File: config.mk
export PLATFORM = ihp-sg13g2
export DESIGN_NAME = fir_out_stage
export DESIGN_NICKNAME = d
export VERILOG_FILES = /design/src/rtl/fir_out_stage.sv
export SDC_FILE = /design/constraint.sdc
export NUM_CORES = 1
export LEC_CHECK = 0
export ABC_AREA = 1
export ABC_CLOCK_PERIOD_IN_PS = 3900
export BUFFER_PORTS_ARGS = -buffer_cell sg13g2_buf_1
export CORE_AREA = 18 18 172 145
export CTS_CLUSTER_DIAMETER = 120
export DETAILED_ROUTE_END_ITERATION = 6
export DIE_AREA = 0 0 190 163
export SETUP_SLACK_MARGIN = 0.02
export SLEW_MARGIN = 40
export SYNTH_ARGS = -nofsm -noshare
export SYNTH_HDL_FRONTEND = slang
export SYNTH_SLANG_ARGS = --single-unit
File: constraint.sdc
create_clock -name clk -period 3.9 [get_ports clk]
set_clock_uncertainty 0.1 [all_clocks]
set_input_delay 0.195 -clock clk [delete_from_list [all_inputs] [get_ports clk]]
set_output_delay 0.195 -clock clk [all_outputs]
set_load 0.01 [all_outputs]
File: src/rtl/fir_out_stage.sv
// FIR output stage: decimate, round/shift, saturate, then queue samples in a small FIFO
// feeding a valid/ready stream. Sticky flags report saturation and FIFO overrun.
module fir_out_stage #(
    parameter int Y_N_SIZE   = 14,
    parameter int OUT_SIZE   = 8,
    parameter int FIFO_DEPTH = 4
) (
    input  logic                       clk,
    input  logic                       reset,
    input  logic signed [Y_N_SIZE-1:0] y_n,
    input  logic                       in_valid,
    input  logic [2:0]                 shift,
    input  logic [1:0]                 decim,
    input  logic                       clear,
    input  logic                       m_tready,
    output logic                       m_tvalid,
    output logic signed [OUT_SIZE-1:0] m_tdata,
    output logic                       overflow,
    output logic                       drop
);
    localparam int AW = (FIFO_DEPTH > 1) ? $clog2(FIFO_DEPTH) : 1;
    localparam int CW = $clog2(FIFO_DEPTH + 1);
    localparam logic [CW-1:0] FULL_CNT = CW'(FIFO_DEPTH);
    localparam logic signed [Y_N_SIZE:0] SAT_HI =
        {{(Y_N_SIZE-OUT_SIZE+2){1'b0}}, {(OUT_SIZE-1){1'b1}}};
    localparam logic signed [Y_N_SIZE:0] SAT_LO =
        {{(Y_N_SIZE-OUT_SIZE+2){1'b1}}, {(OUT_SIZE-1){1'b0}}};

    logic [1:0]                 dcnt, decim_lat, dlim;
    logic                       keep;
    logic                       s1_vld;
    logic signed [Y_N_SIZE-1:0] s1_y;
    logic [2:0]                 s1_sh;

    // A new decimation period starts whenever the counter sits at 0, so the
    // decim value seen at that moment governs the whole period.
    assign keep = in_valid && (dcnt == 2'd0);
    assign dlim = (dcnt == 2'd0) ? decim : decim_lat;

    always_ff @(posedge clk) begin
        if (reset) begin
            dcnt      <= 2'd0;
            decim_lat <= 2'd0;
            s1_vld    <= 1'b0;
            s1_y      <= '0;
            s1_sh     <= 3'd0;
        end else begin
            if (in_valid) begin
                if (dcnt == 2'd0)
                    decim_lat <= decim;
                dcnt <= (dcnt == dlim) ? 2'd0 : dcnt + 2'd1;
            end
            s1_vld <= keep;
            if (keep) begin
                s1_y  <= y_n;
                s1_sh <= shift;
            end
        end
    end

    logic signed [Y_N_SIZE:0]   ext, rnd, sum, shifted;
    logic                       sat_hi, sat_lo;
    logic signed [OUT_SIZE-1:0] result;

    always_comb begin
        ext = {s1_y[Y_N_SIZE-1], s1_y};
        rnd = '0;
        if (s1_sh != 3'd0)
            rnd[s1_sh - 3'd1] = 1'b1;
        sum     = ext + rnd;
        shifted = sum >>> s1_sh;
        sat_hi  = shifted > SAT_HI;
        sat_lo  = shifted < SAT_LO;
        if (sat_hi)
            result = SAT_HI[OUT_SIZE-1:0];
        else if (sat_lo)
            result = SAT_LO[OUT_SIZE-1:0];
        else
            result = shifted[OUT_SIZE-1:0];
    end

    logic [OUT_SIZE-1:0] mem [FIFO_DEPTH];
    logic [AW-1:0]       wr_ptr, rd_ptr;
    logic [CW-1:0]       count;
    logic                pop, wr;

    assign pop = (count != '0) && m_tready;
    // Popping frees a slot in the same edge, so a full FIFO still takes the write.
    assign wr  = s1_vld && ((count != FULL_CNT) || pop);

    always_ff @(posedge clk) begin
        if (reset) begin
            wr_ptr   <= '0;
            rd_ptr   <= '0;
            count    <= '0;
            overflow <= 1'b0;
            drop     <= 1'b0;
        end else begin
            if (wr)
                wr_ptr <= wr_ptr + 1'b1;
            if (pop)
                rd_ptr <= rd_ptr + 1'b1;
            if (wr && !pop)
                count <= count + 1'b1;
            else if (!wr && pop)
                count <= count - 1'b1;
            if (s1_vld && (sat_hi || sat_lo))
                overflow <= 1'b1;
            else if (clear)
                overflow <= 1'b0;
            if (s1_vld && !wr)
                drop <= 1'b1;
            else if (clear)
                drop <= 1'b0;
        end
    end

    always_ff @(posedge clk) begin
        if (wr)
            mem[wr_ptr] <= result;
    end

    assign m_tvalid = (count != '0);
    assign m_tdata  = m_tvalid ? mem[rd_ptr] : '0;
endmodule

==> results of run 1 <==
==> power by group <==
part	total [mW]	internal [mW]	switching, mW
Sequential	1.14	1.09	0.0513
Combinational	0.472	0.191	0.281
Clock	0.882	0.625	0.256
==> cell usage after synthesis (2+ instances only) <==
cell,n,area (um2)
a21o_1,2,25.4
a21oi_1,56,508
a21oi_2,2,29.0
a221oi_1,2,29.0
a22oi_1,2,21.7
and2_1,3,27.2
buf_1,12,87.1
buf_2,5,45.4
buf_4,2,29.0
buf_8,3,70.8
dfrbpq_1,65,3180
inv_1,56,305
inv_2,3,21.8
nand2_1,75,544
nand2_2,88,958
nand2b_1,18,163
nand3_1,31,281
nor2_1,35,254
nor2_2,5,54.4
nor2b_1,6,54.4
nor2b_2,2,25.4
nor3_1,13,118
o21ai_1,43,390
xnor2_1,7,102
xor2_1,4,58.1
==> per-layer routing <==
| layer | GRT usage [%] | part of all wire [%] | vias to the layer above |
|---|---|---|---|
| Metal2 | 15.5 | 52 | 1616 |
| Metal1 | - | - | 2029 |
| Metal4 | 0.103 | 2.3 | 0 |
| Metal5 | 0 | 0 | - |
| Metal3 | 10.5 | 46 | 60 |
==> how the worst min path moves through the flow <==
stage                         start         to  slack [ns]
after floorplan            count[2]   count[2]        0.18
after global placement    mem[0][3]  mem[0][3]        0.19
after detailed placement  mem[0][1]  mem[0][1]        0.19
after CTS                  shift[1]   s1_sh[1]       0.004
after global routing         y_n[2]    s1_y[2]        0.01
final                      shift[1]   s1_sh[1]        0.02
==> cells by family after synthesis <==
logic type	synth area share, %
multiplexers	0.242
XOR/XNOR	2.13
buffers and inverters	7.71
flip-flops	42.5
AO/OA/AOI/OAI	13.4
AND/OR/NAND/NOR	33.9
other	0.0970
==> what timing repair did <==
item | in CTS | in global routing
resized for setup | 0 | 0
hold buffers | 17 | 0
endpoints found under the hold margin | 18 | 0
==> critical path: stages, from the launching register on <==
cell,delay [ns]
dfrbpq_1,0.23
inv_2,0.09
buf_1,0.16
nand2_2,0.09
inv_2,0.05
nand2_1,0.08
xnor2_1,0.15
nand2_2,0.08
nand2_2,0.05
nand3_1,0.09
nand3_1,0.10
nand3_1,0.20
nor2b_2,0.18
xnor2_1,0.15
nand2_1,0.08
nand2_2,0.06
nand2_2,0.05
nand2_2,0.05
nor2b_1,0.12
nand3_1,0.12
nand2_2,0.14
nand2_2,0.07
nand2_2,0.08
nand2_2,0.06
nand2_2,0.04
==> stage by stage <==
stage	util, %	cells	area, um2	setup WS, ns	power [mW]
global placement	42.6	651	8170	1.22	1.60
floorplan	-	611	7950	1.68	1.49
finish	48.4	700	9280	1.13	2.49
global route	48.4	700	9280	0.808	2.61
CTS	48.4	700	9280	1.14	2.51
detailed placement	42.6	651	8170	1.16	1.61
==> registers in the layout, indices dropped and copies added (netlist names), named ones only <==
| signal | count |
|---|---|
| decim_lat | 2 |
| s1_vld | 1 |
| mem | 32 |
| count | 3 |
| s1_y | 14 |
| rd_ptr | 2 |
| overflow | 1 |
| wr_ptr | 2 |
| dcnt | 2 |
| s1_sh | 3 |
| drop | 1 |
==> area by class of cell <==
type                       count  area (um2)  area share [%]
clock buffer                  17         749            8.08
clock inverter                15        81.6           0.880
inverter                      60         345            3.72
multi-input combinational    399        3720            40.1
sequential                    65        3180            34.3
tie                           65         472            5.09
timing repair buffer          79         728            7.84
==> results_dict.tcl, run 1 <==
set metrics [dict create \
    status "complete, but fails checks" \
    violations "fanout limit" \
    hold_ws_ns 0.0231 \
    wl_per_cell_um 19.5 \
    fillers 1166 \
    n_antenna_cell 0 \
    die_y_um 163 \
    cts-htree-levels 4 \
    slew_viol_final 0 \
    min_period_ns 2.77 \
    hold_viol 0 \
    setup_tns_ns 0 \
    fmax_mhz 361 \
    synth_cell_types 32 \
    grt_pass1_wl_um 22800 \
    grt_max_degree 17 \
    synth_area_um2 7480 \
    drt-initial-drc-count 216 \
    cp-startpoint "s1_sh[1]" \
    r2r_slack_ns 1.13 \
    rows 33 \
    clock_path_buffers 2 \
    antenna_found_initial 0 \
    gr-total-overflow 0 \
    layout_common_cells "nand2_2 (88), nand2_1 (75), inv_1 (71)" \
    route.metal4.wl_um 312 \
    endpoint "mem[0][3]" \
    wl_um 13700 \
    crit_arrival_ns 2.84 \
    drv_fanout 1 \
    p_leak_nw 667 \
    die_w_um 190 \
    r2r_end "mem[0][3]" \
    start_util_pct 39.1 \
    dieArea_um2 31000 \
    synth_ff_type "dfrbpq_1" \
    cp_max_fo 8 \
    syn-instance-count 547 \
    critPathRequiredTime_ns 3.97 \
    ff2ff_path_depth 24 \
    synth.avg_cell_area_um2 13.7 \
    layout_commonest_cell "nand2_2" \
    crit_type "reg2reg" \
    metal2_length_um 7110 \
    start_kind "flip-flop" \
    core_area_um2 19200 \
    hp-class "in2reg" \
    vias_per_cell 5.29 \
    grt_pass1_vias 3869 \
    vias 3705 \
    clk-insertion-delay-late_ns 0.30 \
    drc 0 \
    setup_viol 0 \
    cts_root_buf "buf_8" \
    taps 0 \
    nNetsFinal 711 \
    holdPathStages 3 \
    numCtsBuffers 17 \
    max_slew_margin_pct 87.9 \
    ys_warn_count 1 \
    globalplace.congestion 0.480 \
    cts_tree "done" \
    end_kind "flip-flop" \
    hpwl_um 10600 \
    detail-route-antenna-nets 0 \
    p_per_area_nw_per_um2 269 \
    tightest_slew_ns 0.304 \
    grt.total_usage_pct 6.37 \
    synthToLayoutAreaGrowth_pct 23.9 \
    min_period_over_period_pct 71.0 \
    clkSlewWorstSetupHoldPaths_ns 0.03 \
    drtPass1Iterations 4 \
    ios 35 \
    metal3_length_um 6240 \
    irDropWorstVdd_v 0.00392 \
    reg2reg_from "s1_sh[1]" \
    port_buffers 34 \
    drv_cap 0 \
    drive_gt1_share_pct 17.1 \
    synth_seq_cells 65 \
    seq_area_frac_synth_pct 42.5 \
    rsz0062_at_grt "no" \
    post-cts-setup-buffer-count 0 \
    clkSinkCount 65 \
]
Power figures use the tool's default switching activity.
==> inputs of run 2 (changes only) <==
--- a/config.mk
+++ b/config.mk
@@ -6,7 +6,7 @@
 export NUM_CORES = 1
 export LEC_CHECK = 0
 export ABC_AREA = 1
-export ABC_CLOCK_PERIOD_IN_PS = 3900
+export ABC_CLOCK_PERIOD_IN_PS = 2450
 export BUFFER_PORTS_ARGS = -buffer_cell sg13g2_buf_1
 export CORE_AREA = 18 18 172 145
 export CTS_CLUSTER_DIAMETER = 120
==> constraint.sdc (replaced) <==
create_clock -name clk -period 2.45 [get_ports clk]
set_clock_uncertainty 0.1 [all_clocks]
set_input_delay 0.1225 -clock clk [delete_from_list [all_inputs] [get_ports clk]]
set_output_delay 0.1225 -clock clk [all_outputs]
set_load 0.01 [all_outputs]
==> run 2 against run 1 <==
The flow still finishes with violations (fanout limit). Worst hold slack improved by 0.040 ns. Largest power group unchanged. Sequential share of layout area fell by 0.86 points. Critical path depth rose by 1. Design area rose by 2.7%. Register-to-register slack got worse by 1.1 ns. Critical path type unchanged.
==> results_dict.tcl, run 2 (synthesized netlist as in run 1, its figures left out) <==
set metrics [dict create \
    start_kind "flip-flop" \
    layout_common_cells "nand2_2 (92), buf_1 (76), inv_1 (71), nand2_1 (71), tiehi (65)" \
    die_w_um 190 \
    irDropWorstVdd_v 0.00688 \
    hpwl_um 10500 \
    crit_type "reg2reg" \
    slew_viol_final 0 \
    hp-class "in2reg" \
    layout_commonest_cell "nand2_2" \
    violations "fanout limit" \
    clkSinkCount 65 \
    largest_register "mem" \
    die_y_um 163 \
    numCtsBuffers 17 \
    core_area_um2 19200 \
    gr-total-overflow 0 \
    grt_pass1_vias 3976 \
    drc 0 \
    setup_viol 0 \
    max_slew_margin_pct 89.0 \
    layoutNonFillerInstCount 722 \
    worst_path_most_repeated_cell "nand2_2" \
    taps 0 \
    drive_gt1_share_pct 18.3 \
    wl_um 13600 \
    clock_path_buffers 2 \
    grt_max_degree 17 \
    setup_tns_ns 0 \
    n_antenna_cell 0 \
    port_buffers 34 \
    p_per_area_nw_per_um2 420 \
    synthToLayoutAreaGrowth_pct 27.3 \
    status "complete, but fails checks" \
    reg.largest.list "mem (32), s1_y (14)" \
    vias_per_cell 5.21 \
    end_kind "flip-flop" \
    vias 3761 \
    p_leak_nw 651 \
    ios 35 \
    crit_arrival_ns 2.45 \
    cp_top_family "simple AND/OR/NAND/NOR gates" \
    clkSlewWorstSetupHoldPaths_ns 0.03 \
    grt.total_usage_pct 6.39 \
    tightest_slew_ns 0.277 \
    antenna_found_initial 0 \
    hold_viol 0 \
    clk-insertion-delay-late_ns 0.29 \
    drtPass1Iterations 4 \
    nNetsFinal 733 \
    wl_per_cell_um 18.9 \
    largest_register_ffs 32 \
    grt_pass1_wl_um 23200 \
    cp_max_fo 8 \
    min_period_ns 2.39 \
    drt-initial-drc-count 198 \
    drv_fanout 1 \
    fmax_mhz 419 \
    critical-path-max-stage-delay_ns 0.22 \
    cts_root_buf "buf_8" \
    rsz0062_at_grt "yes" \
    globalplace.congestion 0.485 \
    critPathRequiredTime_ns 2.51 \
    cts_tree "done" \
    rows 33 \
    cp_slowest_cell "dfrbpq_2" \
    detail-route-antenna-nets 0 \
    min_period_over_period_pct 97.5 \
    place_inst 664 \
    dieArea_um2 31000 \
    cp_num_buf_inv 2 \
    cts-htree-levels 4 \
    drv_cap 0 \
    start_util_pct 39.1 \
]
==> run 2: final cells by class <==
cell class	count	area [um2]
fillers	1164	9630
multi-input cells	399	3740
flip-flops and latches	65	3190
repair buffers	101	953
clock buffers	17	749
tie cells	65	472
inverters	60	345
clock inverters	15	81.6
==> run 2: layer usage <==
| metal | share of wire, % | wire, um | GRT usage [%] | up-vias |
|---|---|---|---|---|
| Metal5 | 0 | 0 | 0 | - |
| Metal2 | 53 | 7260 | 15.8 | 1633 |
| Metal3 | 45 | 6100 | 10.3 | 55 |
| Metal1 | - | - | - | 2073 |
| Metal4 | 2.0 | 273 | 0.0589 | 0 |
==> run 2: power breakdown <==
part,internal [mW],switching [mW],total [mW]
Sequential,1.74,0.0809,1.82
Clock,0.994,0.413,1.41
Combinational,0.327,0.456,0.782
==> run 2: per-stage QoR <==
step | cell area [um2] | utilization (%) | hold WS [ns] | worst slack [ns] | power (mW)
6_report | 9530 | 49.7 | 0.0632 | 0.0624 | 4.01
3_5_place_dp | 8260 | 43.1 | 0.183 | 0.0366 | 2.57
2_1_floorplan | 7950 | - | 0.122 | 0.235 | 2.37
3_3_place_gp | 8260 | 43.1 | 0.182 | 0.0862 | 2.55
4_1_cts | 9450 | 49.3 | 0.0429 | 0.0235 | 4.02
5_1_grt | 9530 | 49.7 | 0.0642 | -0.170 | 4.21
==> run 2: repair_timing <==
| item | CTS | global route |
|---|---|---|
| hold endpoints to repair | 24 | 0 |
| endpoints found under the setup margin | 0 | 29 |
| hold buffers | 22 | 0 |
| gates resized for setup | 0 | 10 |
| setup buffers | 0 | 4 |
==> run 2: final timing paths <==
| check | from | end | slack [ns] | cells after the start |
|---|---|---|---|---|
| worst max-delay path | s1_sh[1] | overflow | 0.06 | 25 |
| worst max register to register | s1_sh[1] | overflow | 0.06 | 25 |
| worst min-delay path | m_tready | drop | 0.06 | 5 |
| worst min register to register | mem[1][6] | mem[1][6] | 0.19 | 2 |
==> run 2: tightest hold or removal path: stages <==
cell      delay (ns)
buf_1           0.05
inv_1           0.05
nand3_1         0.06
nand2b_1        0.08
a21oi_1         0.05
